==> src/rtl/q_channel_controller_pkg.sv <==
// Shared types for the Q-channel controller: the FSM state encoding.
package q_channel_pkg;

   localparam logic [2:0] Q_DENIED_ENC = 3'd4;

   typedef enum logic [2:0] {
      Q_RUN     = 3'd0,
      Q_REQUEST = 3'd1,
      Q_STOPPED = 3'd2,
      Q_EXIT    = 3'd3,
      Q_DENIED  = Q_DENIED_ENC
   } state_t;

endpackage

==> src/rtl/q_channel_controller_if.sv <==
// Q-channel signals between the power controller (master) and the device (slave).
interface q_channel_controller_if;
   logic qreqn_o;
   logic qacceptn_i;
   logic qactive_i;
   logic qdeny_i;

   modport master (output qreqn_o, input qacceptn_i, input qactive_i, input qdeny_i);
   modport slave  (input qreqn_o, output qacceptn_i, output qactive_i, output qdeny_i);
endinterface

==> src/rtl/q_channel_controller_idle_counter.sv <==
// Saturating idle-period counter; expired is high once the count reaches IDLE_CYCLES-1.
module qc_idle_counter #(
   parameter int IDLE_CYCLES = 16,
   parameter int IDLE_W      = $clog2(IDLE_CYCLES + 1)
) (
   input  logic              clk,
   input  logic              reset,
   input  logic              inc,
   input  logic              clr,
   output logic [IDLE_W-1:0] count,
   output logic              expired
);

   localparam logic [IDLE_W-1:0] MAX_COUNT = IDLE_W'(IDLE_CYCLES - 1);

   always_ff @(posedge clk) begin
      if (reset) begin
         count <= {IDLE_W{1'b0}};
      end else if (clr) begin
         count <= {IDLE_W{1'b0}};
      end else if (inc && (count != MAX_COUNT)) begin
         count <= count + IDLE_W'(1);
      end else begin
         count <= count;
      end
   end

   assign expired = (count == MAX_COUNT);

endmodule

==> src/rtl/q_channel_controller.sv <==
// Q-channel initiator: auto-requests quiescence after an idle period and gates the device clock.
// Optional deny handling is compiled in with `define Q_DENY_EN.
module q_channel_controller
   import q_channel_pkg::*;
#(
   parameter int IDLE_CYCLES = 16,
   parameter int IDLE_W      = $clog2(IDLE_CYCLES + 1),
   parameter int CNT_W       = 8
) (
   input  logic                   clk,
   input  logic                   reset,
   input  logic                   en_i,
   q_channel_controller_if.master q,
   output logic                   clk_en_o,
   output logic [2:0]             state_o,
   output logic [CNT_W-1:0]       lp_entries_o
);

   state_t            state;
   state_t            next_state;
   logic              idle_inc;
   logic              idle_expired;
   logic [IDLE_W-1:0] idle_count;
   logic              lp_entry;

   // A device holding qacceptn low in RUN is misbehaving, so it never counts as idle.
   assign idle_inc = (state == Q_RUN) && !q.qactive_i && en_i && q.qacceptn_i;
   assign lp_entry = (state == Q_REQUEST) && (next_state == Q_STOPPED);
   assign state_o  = state;

   qc_idle_counter #(
      .IDLE_CYCLES (IDLE_CYCLES),
      .IDLE_W      (IDLE_W)
   ) u_idle_counter (
      .clk     (clk),
      .reset   (reset),
      .inc     (idle_inc),
      .clr     (!idle_inc),
      .count   (idle_count),
      .expired (idle_expired)
   );

   always_comb begin
      next_state = state;
      case (state)
         Q_RUN: begin
            if (idle_inc && idle_expired) next_state = Q_REQUEST;
            else                          next_state = Q_RUN;
         end
         Q_REQUEST: begin
            // Accept takes priority over deny; a request is never withdrawn otherwise.
            if (!q.qacceptn_i)    next_state = Q_STOPPED;
`ifdef Q_DENY_EN
            else if (q.qdeny_i)   next_state = Q_DENIED;
`endif
            else                  next_state = Q_REQUEST;
         end
         Q_STOPPED: begin
            if (q.qactive_i || !en_i) next_state = Q_EXIT;
            else                      next_state = Q_STOPPED;
         end
         Q_EXIT: begin
            if (q.qacceptn_i) next_state = Q_RUN;
            else              next_state = Q_EXIT;
         end
         Q_DENIED: begin
`ifdef Q_DENY_EN
            if (!q.qdeny_i) next_state = Q_RUN;
            else            next_state = Q_DENIED;
`else
            next_state = Q_RUN;
`endif
         end
         default: next_state = Q_RUN;
      endcase
   end

   // Outputs are registered from next_state so they switch on the same edge as the state.
   always_ff @(posedge clk) begin
      if (reset) begin
         state        <= Q_RUN;
         q.qreqn_o    <= 1'b1;
         clk_en_o     <= 1'b1;
         lp_entries_o <= {CNT_W{1'b0}};
      end else begin
         state     <= next_state;
         q.qreqn_o <= !((next_state == Q_REQUEST) || (next_state == Q_STOPPED));
         clk_en_o  <= (next_state != Q_STOPPED);
         if (lp_entry && (lp_entries_o != {CNT_W{1'b1}})) begin
            lp_entries_o <= lp_entries_o + CNT_W'(1);
         end else begin
            lp_entries_o <= lp_entries_o;
         end
      end
   end

endmodule
==> src/flat_wrapper.sv <==
// flat-port wrapper written by rule: the top's interface ports become plain ports
module q_channel_controller_flat import q_channel_pkg::*;
#(
   parameter int IDLE_CYCLES = 16,
   parameter int IDLE_W      = $clog2(IDLE_CYCLES + 1),
   parameter int CNT_W       = 8
)
  (clk, reset, en_i, clk_en_o, state_o, lp_entries_o, q_qreqn_o, q_qacceptn_i, q_qactive_i, q_qdeny_i);
  q_channel_controller_if q_i ();
  input  logic clk;
  input  logic reset;
  input  logic en_i;
  output logic clk_en_o;
  output logic [2:0] state_o;
  output logic [CNT_W-1:0] lp_entries_o;
  output wire logic [$bits(q_i.qreqn_o)-1:0] q_qreqn_o;
  input wire logic [$bits(q_i.qacceptn_i)-1:0] q_qacceptn_i;
  input wire logic [$bits(q_i.qactive_i)-1:0] q_qactive_i;
  input wire logic [$bits(q_i.qdeny_i)-1:0] q_qdeny_i;
  assign q_qreqn_o = q_i.qreqn_o;
  assign q_i.qacceptn_i = q_qacceptn_i;
  assign q_i.qactive_i = q_qactive_i;
  assign q_i.qdeny_i = q_qdeny_i;
  q_channel_controller #(.IDLE_CYCLES(IDLE_CYCLES), .IDLE_W(IDLE_W), .CNT_W(CNT_W)) u_core (.clk(clk), .reset(reset), .en_i(en_i), .q(q_i), .clk_en_o(clk_en_o), .state_o(state_o), .lp_entries_o(lp_entries_o));
endmodule
==> config.mk <==
export PLATFORM = asap7
export DESIGN_NAME = q_channel_controller_flat
export DESIGN_NICKNAME = d
export VERILOG_FILES = /design/src/rtl/q_channel_controller_pkg.sv /design/src/rtl/q_channel_controller_if.sv /design/src/rtl/q_channel_controller_idle_counter.sv /design/src/rtl/q_channel_controller.sv /design/src/flat_wrapper.sv
export SDC_FILE = /design/constraint.sdc
export NUM_CORES = 1
export LEC_CHECK = 0
export BUFFER_PORTS_ARGS = -buffer_cell BUFx2_ASAP7_75t_R
export CORE_MARGIN = 3
export CORE_UTILIZATION = 55
export CORNER = TC
export DETAILED_ROUTE_END_ITERATION = 8
export GPL_TIMING_DRIVEN = 0
export HOLD_SLACK_MARGIN = 10.0
export PLACE_DENSITY = 0.8
export SLEW_MARGIN = 20
export SYNTH_ARGS = -nofsm -noshare
export SYNTH_HDL_FRONTEND = slang
export SYNTH_SLANG_ARGS = --single-unit
==> constraint.sdc <==
# times in ps, capacitances in fF
create_clock -name clk -period 520 [get_ports clk]
set_input_delay 26 -clock clk [delete_from_list [all_inputs] [get_ports clk]]
set_output_delay 26 -clock clk [all_outputs]
set_load 3 [all_outputs]
==> results of run 1 <==
-- registers in the layout, summed over array words and instances (netlist names) --
| name | count |
|---|---|
| u_core.state_o | 2 |
| u_core.lp_entries_o | 8 |
| u_core.u_idle_counter.count | 5 |
| u_core.q.qreqn_o | 1 |
| u_core.clk_en_o | 1 |
-- kinds of logic after synthesis --
family                    after synthesis
and+or+nand+nor                        40
buffers and inverters                  27
AOI/OAI and AO/OA                      19
DFF                                    17
xor gates and xnor gates                2
other                                   1
-- worst paths after layout --
check / from / end / slack (ps) / cells past startpoint
hold reg to reg: u_core.lp_entries_o[3]$_SDFFE_PP0P_ / u_core.lp_entries_o[3]$_SDFFE_PP0P_ / 62 / 1
setup / recovery: u_core.lp_entries_o[2]$_SDFFE_PP0P_ / u_core.lp_entries_o[6]$_SDFFE_PP0P_ / 279 / 4
hold / removal: reset / u_core.lp_entries_o[3]$_SDFFE_PP0P_ / 15 / 3
setup reg to reg: u_core.lp_entries_o[2]$_SDFFE_PP0P_ / u_core.lp_entries_o[6]$_SDFFE_PP0P_ / 279 / 4
-- area by class of cell --
class	count	area share
tap	34	0.0644
inverter	20	0.0606
timing repair buffer	15	0.0710
multi-input combinational	61	0.408
clock buffer	4	0.0275
sequential	17	0.322
tie	1	0.00284
buffer	7	0.0436
-- power breakdown --
part | internal [mW] | total (mW) | leakage [nW] | switching (mW)
Sequential | 0.0384 | 0.0385 | 3.70 | 0.0000730
Clock | 0.0140 | 0.0267 | 0.512 | 0.0127
Combinational | 0.00113 | 0.00300 | 10.8 | 0.00185
-- routing by layer --
metal	track usage	part of all wire
M4	0.0188	0.13
M6	0	0
M5	0.00600	0.020
M2	0.0535	0.39
M7	0	0
M3	0.0445	0.45
-- repair_timing --
action	4_1_cts	5_1_grt
gates resized for setup	0	0
endpoints found under the setup margin	0	0
hold buffers	1	0
endpoints found under the hold margin	2	0
-- per-stage QoR --
stage                      util  hold WS, ps  setup slack, ps
after detailed placement  0.675         55.4              279
after floorplan               -         48.9              288
after global placement    0.675         55.0              279
after global routing      0.698         16.4              273
after CTS                 0.698         16.7              280
final                     0.698         15.4              279
-- worst reg2reg max path, stage delays in order (launching register included) --
cell                  delay [ps]
DFFHQNx1_ASAP7_75t_R          76
OR4x1_ASAP7_75t_R             53
OR5x1_ASAP7_75t_R             59
NAND2x1_ASAP7_75t_R           16
AND3x2_ASAP7_75t_R            29
-- Yosys cell counts --
library cell and count:
AND3x2_ASAP7_75t_R 1, AOI211x1_ASAP7_75t_R 1, OR4x1_ASAP7_75t_R 7, NOR2x1_ASAP7_75t_R 7, XNOR2x2_ASAP7_75t_R 2, OR2x4_ASAP7_75t_R 1
NAND2x1_ASAP7_75t_R 4, TIELOx1_ASAP7_75t_R 1, OA21x2_ASAP7_75t_R 5, AND3x1_ASAP7_75t_R 4, BUFx2_ASAP7_75t_R 4, OA211x2_ASAP7_75t_R 5
AO21x1_ASAP7_75t_R 4, OAI21x1_ASAP7_75t_R 3, OR2x2_ASAP7_75t_R 2, INVx4_ASAP7_75t_R 1, BUFx6f_ASAP7_75t_R 2, AND5x1_ASAP7_75t_R 2
INVx2_ASAP7_75t_R 1, OR3x1_ASAP7_75t_R 5, INVx1_ASAP7_75t_R 18, NOR3x1_ASAP7_75t_R 1, BUFx3_ASAP7_75t_R 1, AOI21x1_ASAP7_75t_R 1
OR5x1_ASAP7_75t_R 3, AND2x2_ASAP7_75t_R 2, AND4x1_ASAP7_75t_R 1, DFFHQNx1_ASAP7_75t_R 17
-- layout by cell type, fill, tap and decap left out, drive strengths merged, types with 2 or more instances in the layout --
cell type   n
INV        20
AND2        2
OR4         7
DFFHQN     17
OR3         5
OR5         3
AND5        2
OAI21       3
NAND2       4
OA211       5
BUF        26
XNOR2       2
OR2         3
AND3        5
AO21        4
NOR2        7
OA21        5
==> impl_metrics.yaml, run 1 <==
run_status:
  run_status: "completed"
synthesis:
  post_synth_num_cell_types: 28
  yosys.area_share.xor_xnor: 0.0249
  synthAdderAreaFrac: 0
  syn-instance-count: 106
  postSynthRegisterBits: 17
  dominant_combinational_cell_family_by_area_after_synthesis: "simple AND/OR/NAND/NOR gates"
  synth_largest_type_area_fraction: 0.385
  synth.largest_area_cell: "DFFHQNx1_ASAP7_75t_R"
  syn_nets: 112
  syn-mean-instance-area_um2: 0.122
  area_of_the_mapped_netlist_um2: 12.9
  synth-warning-count: 1
  synth_simple_gate_area_share: 0.301
  synth_seq_area_share: 0.385
  compound_cell_area_share_of_the_yosys_netlist: 0.162
  top_cells_by_area_in_the_synthesized_netlist: "DFFHQNx1_ASAP7_75t_R (38%), INVx1_ASAP7_75t_R (6.1%), OR4x1_ASAP7_75t_R (5.5%), NOR2x1_ASAP7_75t_R (4.8%), OA211x2_ASAP7_75t_R (4.5%)"
floorplan:
  fp.dieArea_um2: 118
  core-area_um2: 22.1
  die_w_um: 10.8
  core.rowCount: 17
  initial_core_util: 0.584
  design.portCount: 19
  chipHeight_um: 10.8
timing:
  total_count_of_max_transition_violations_in_the_final_report: 0
  fin_skew_ps: 4.13
  final.min_clock_period_ps: 241
  fmax_ghz: 4.15
  maxSlewHeadroom: 0.828
  final_hold_violating_endpoints: 0
  worst_slew_pin_slew_ps: 55.1
  tns_ps: 0
  setup-violations-final: 0
  fin_crit_sh: 0.464
  unrepaired_setup_endpoints_after_global_routing: "false"
routing:
  detailroute.via_count: 951
  dr_wl_m4_um: 34
  drt_first_pass_iters: 5
  drtIter0Drc: 48
  routedLengthm2_um: 98
  detail_route.vias_per_cell: 5.98
  wl_um: 252
  m3_wirelength_um: 114
  remaining_drc_errors: 0
  avgRoutedWirePerCell_um: 1.58
  ant_nets: 0
worst_setup_path:
  largest_stage_delay_on_the_critical_path_ps: 76
  cp_data_required_time_ps: 557
  critPathTopFamily: "simple AND/OR/NAND/NOR gates"
  list_of_cells_traversed_by_the_critical_path: "OR4x1, OR5x1, NAND2x1, AND3x2"
  worst_path_max_delay_cell: "DFFHQNx1_ASAP7_75t_R"
  worst_setup_path_start_kind: "flop"
  critical_path_class: "reg -> reg"
  critical_path.n_buffers_inverters: 0
  critical_path_arrival_ps: 278
  critical_path.endpoint_type: "flop"
  path_max_fanout: 5
final_layout:
  seq_area_um2: 4.96
  final.fill_count: 129
  final_nets: 132
  multi_input_area_um2: 6.28
  synthToLayoutAreaGrowth_pct: 19.5
  antenna_cells_inserted: 0
  final_layout_size_suffix_gt1_frac: 0.368
  post-route-cell-area_um2: 15.4
  final_cell_count_no_fill: 159
placement:
  routabilityCongestion: 0.475
  place_area_um2: 14.9
  place_hpwl_um: 201
  number_of_buffers_added_on_ports: 14
  numPlacedInstances: 154
global_routing:
  gr-usage-all-layers: 0.0251
  largest_net_degree_at_the_start_of_global_routing: 11
  number_of_global_route_vias_before_repair: 872
  globalRouteOverflowTotal: 0
  wire_length_of_the_first_global_routing_pass_um: 394
clocking:
  cts-buffers-inserted: 3
  cts_setup_buffers: 0
  cts.root.buffer_cell: "BUFx2_ASAP7_75t_R"
  clkSlewWorstSetupHoldPaths_ps: 33
  cts_buffer_depth: 2
  clock-sinks: 17
  cts_tree: "built"
  clock_tree.htree_level_count: 1
  clk-insertion-delay-late_ps: 45
pwr:
  power_leakage_nw: 15.1
  worst_ir_drop_vdd_v: 0.00214
  power-per-cell-area_mw_per_mm2: 4430
  fin_total_pwr_uw: 68.2
run:
  drv_cap: 0
worst_hold_path:
  holdCritPathClass: "in -> reg"
No activity file was read; power rests on OpenSTA's default activity.
==> inputs of run 2 (changes only) <==
Settings changed: ABC_AREA from default to 1.
Clock period 520 ps to 245 ps, I/O delays scaled along.
==> run 2 against run 1 <==
  * Combinational power rose to 2.8 times the previous value
  * Wire length fell by 2.0%
  * Sequential power rose by 110%
  * Cell area rose by 6.2%
  * Synthesized area rose by 6.1%
  * Utilization rose by 2.7 points
  * Critical endpoint unchanged
==> impl_metrics.yaml, run 2 <==
run:
  drv_cap: 0
routing:
  wl_um: 247
  routed.top_layer: "M5"
  drt_first_pass_iters: 2
  ant_nets: 0
  routedLengthm2_um: 97
  m3_wirelength_um: 109
  detail_route.vias_per_cell: 5.50
  detailroute.via_count: 891
  dr_wl_m4_um: 35
  avgRoutedWirePerCell_um: 1.52
  remaining_drc_errors: 0
  drtIter0Drc: 2
final_layout:
  layout_commonest_cell: "BUFx2_ASAP7_75t_R"
  largest_reg_flops: 8
  synthToLayoutAreaGrowth_pct: 19.5
  final_layout_size_suffix_gt1_frac: 0.391
  max_flop_register: "u_core.lp_entries_o"
  mostFrequentLayoutCells: "BUFx2_ASAP7_75t_R (24), DFFHQNx1_ASAP7_75t_R (17), AOI21x1_ASAP7_75t_R (16)"
  antenna_cells_inserted: 0
  multi_input_area_um2: 7.26
  final.fill_count: 119
  seq_area_um2: 4.96
  final_nets: 135
  final_core_utilization: 0.725
clocking:
  cts.root.buffer_cell: "BUFx2_ASAP7_75t_R"
  cts.hold.buffers_added: 3
  post_cts_resized: 0
  cts_tree: "built"
  clock-sinks: 17
  cts-buffers-inserted: 3
  clkSlewWorstSetupHoldPaths_ps: 29
  clock_tree.htree_level_count: 1
  cts_buffer_depth: 2
  clk-insertion-delay-late_ps: 44
  cts_setup_buffers: 0
synthesis:
  async_reset_ff_frac: 0
  synthMostInstantiatedCell: "DFFHQNx1_ASAP7_75t_R"
  syn-instance-count: 105
  top_cells_by_area_in_the_synthesized_netlist: "DFFHQNx1_ASAP7_75t_R (36%), AOI21x1_ASAP7_75t_R (14%), NOR3x1_ASAP7_75t_R (4.7%), INVx1_ASAP7_75t_R (3.8%), NOR2x1_ASAP7_75t_R (3.8%)"
  post_synth_num_cell_types: 28
  synth-warning-count: 1
  synth.largest_area_cell: "DFFHQNx1_ASAP7_75t_R"
  area_of_the_mapped_netlist_um2: 13.7
  dominantRegCellSynth: "DFFHQNx1_ASAP7_75t_R"
  syn-mean-instance-area_um2: 0.130
  synth_largest_type_area_fraction: 0.362
  postSynthRegisterBits: 17
  syn_nets: 111
  synth_seq_area_share: 0.362
  synth_commonest_cells: "DFFHQNx1_ASAP7_75t_R (17), AOI21x1_ASAP7_75t_R (16), INVx1_ASAP7_75t_R (12)"
floorplan:
  initial_core_util: 0.606
  core.rowCount: 17
  fp.dieArea_um2: 121
  chipHeight_um: 11.0
  design.portCount: 19
  die_w_um: 11.0
  core-area_um2: 22.6
worst_setup_path:
  largest_stage_delay_on_the_critical_path_ps: 73
  timing.critical_path.mode_cell: "AOI21x1_ASAP7_75t_R"
  worst_r2r_dst: "u_core.lp_entries_o[6]$_SDFFE_PP0P_"
  critical_path_arrival_ps: 258
  critical_path.n_buffers_inverters: 2
  worst_path_max_delay_cell: "DFFHQNx1_ASAP7_75t_R"
  worst_setup_path_start_kind: "flop"
  critical_path_class: "reg -> reg"
  path_max_fanout: 10
  list_of_cells_traversed_by_the_critical_path: "NOR2x2, NAND3x2, INVx2, AOI21x1, BUFx6f, OAI21x1, AOI21x1"
  cp_data_required_time_ps: 276
  critPathTopFamily: "flip-flops"
  worst_r2r_startpoint: "u_core.lp_entries_o[0]$_SDFFE_PP0P_"
  rrSetupSlack_ps: 18
  worstRegToRegCells: 7
  critical_path.endpoint_type: "flop"
worst_hold_path:
  hold-path-endpoint: "u_core.q.qreqn_o$_SDFF_PP1_"
  hold-path-cell-count: 5
  holdCritPathClass: "in -> reg"
  hp-start: "q_qactive_i"
timing:
  final_hold_violating_endpoints: 0
  total_count_of_max_transition_violations_in_the_final_report: 0
  worst_hold_slack_ps: 14.2
  tns_ps: 0
  final.min_clock_period_ps: 227
  unrepaired_setup_endpoints_after_global_routing: "false"
  setup-violations-final: 0
  worst_slew_pin_slew_ps: 64.5
  fin_skew_ps: 3.37
  maxSlewHeadroom: 0.798
  fin_crit_sh: 0.926
  fmax_ghz: 4.41
global_routing:
  number_of_global_route_vias_before_repair: 890
  wire_length_of_the_first_global_routing_pass_um: 401
  largest_net_degree_at_the_start_of_global_routing: 11
  gr-usage-all-layers: 0.0256
  globalRouteOverflowTotal: 0
run_status:
  run_status: "completed"
placement:
  number_of_buffers_added_on_ports: 16
  routabilityCongestion: 0.482
  place_hpwl_um: 210
pwr:
  power-per-cell-area_mw_per_mm2: 8060
  worst_ir_drop_vdd_v: 0.00418
  power_leakage_nw: 14.6
run 2: cell types whose count changed after synthesis, moves of 5 or more:
cell and delta:
AOI21x1_ASAP7_75t_R +15, INVx1_ASAP7_75t_R -6, OA211x2_ASAP7_75t_R -5, OR4x1_ASAP7_75t_R -5
run 2: power breakdown:
| group | leakage (nW) | internal [mW] | switching, mW |
|---|---|---|---|
| Combinational | 10.7 | 0.00371 | 0.00463 |
| Sequential | 3.70 | 0.0816 | 0.000194 |
| Clock | 0.273 | 0.0167 | 0.0249 |
run 2: through the flow:
stage                     area (µm²)  setup slack, ps  total power, mW  instances
after detailed placement        15.8             16.8           0.0930        155
after global routing            16.3             7.66            0.135        162
after floorplan                 13.7             21.5           0.0910        105
final                           16.3             18.2            0.132        162
after CTS                       16.3             18.7            0.132        162
after global placement          15.8             19.2           0.0929        155
run 2: cell families after synthesis:
logic type	share of synthesized area
other cells	0.00320
compound gates	0.227
simple gates	0.292
buf+inv	0.103
xor+xnor	0.0117
flops	0.362
run 2: worst max-delay path by stage:
stage / cells past startpoint / end / slack (ps) / from
3_5_place_dp: 6 / u_core.lp_entries_o[2]$_SDFFE_PP0P_ / 17 / u_core.lp_entries_o[5]$_SDFFE_PP0P_
2_1_floorplan: 6 / u_core.lp_entries_o[5]$_SDFFE_PP0P_ / 21 / u_core.lp_entries_o[5]$_SDFFE_PP0P_
4_1_cts: 7 / u_core.lp_entries_o[6]$_SDFFE_PP0P_ / 19 / u_core.lp_entries_o[0]$_SDFFE_PP0P_
6_report: 7 / u_core.lp_entries_o[6]$_SDFFE_PP0P_ / 18 / u_core.lp_entries_o[0]$_SDFFE_PP0P_
3_3_place_gp: 6 / u_core.lp_entries_o[5]$_SDFFE_PP0P_ / 19 / u_core.lp_entries_o[5]$_SDFFE_PP0P_
5_1_grt: 7 / u_core.lp_entries_o[6]$_SDFFE_PP0P_ / 8 / u_core.lp_entries_o[0]$_SDFFE_PP0P_
run 2: final cells by class:
type | instances | share of cell area
buffer | 3 | 0.0187
inverter | 20 | 0.0678
multi-input combinational | 64 | 0.444
clock buffer | 4 | 0.0178
tap | 34 | 0.0607
sequential | 17 | 0.303
timing repair buffer | 19 | 0.0847
tie | 1 | 0.00268
run 2: per-layer routing:
metal / vias to the layer above / track usage
M1: 384 / -
M2: 456 / 0.0523
M3: 41 / 0.0447
M4: 10 / 0.0222
M5: 0 / 0.00692
M6: 0 / 0
M7: - / 0
run 2: worst register-to-register path, stage delays in order (launching register included):
cell and delay, ps:
DFFHQNx1_ASAP7_75t_R 73, NOR2x2_ASAP7_75t_R 28, NAND3x2_ASAP7_75t_R 21, INVx2_ASAP7_75t_R 12, AOI21x1_ASAP7_75t_R 23, BUFx6f_ASAP7_75t_R 30, OAI21x1_ASAP7_75t_R 15, AOI21x1_ASAP7_75t_R 13
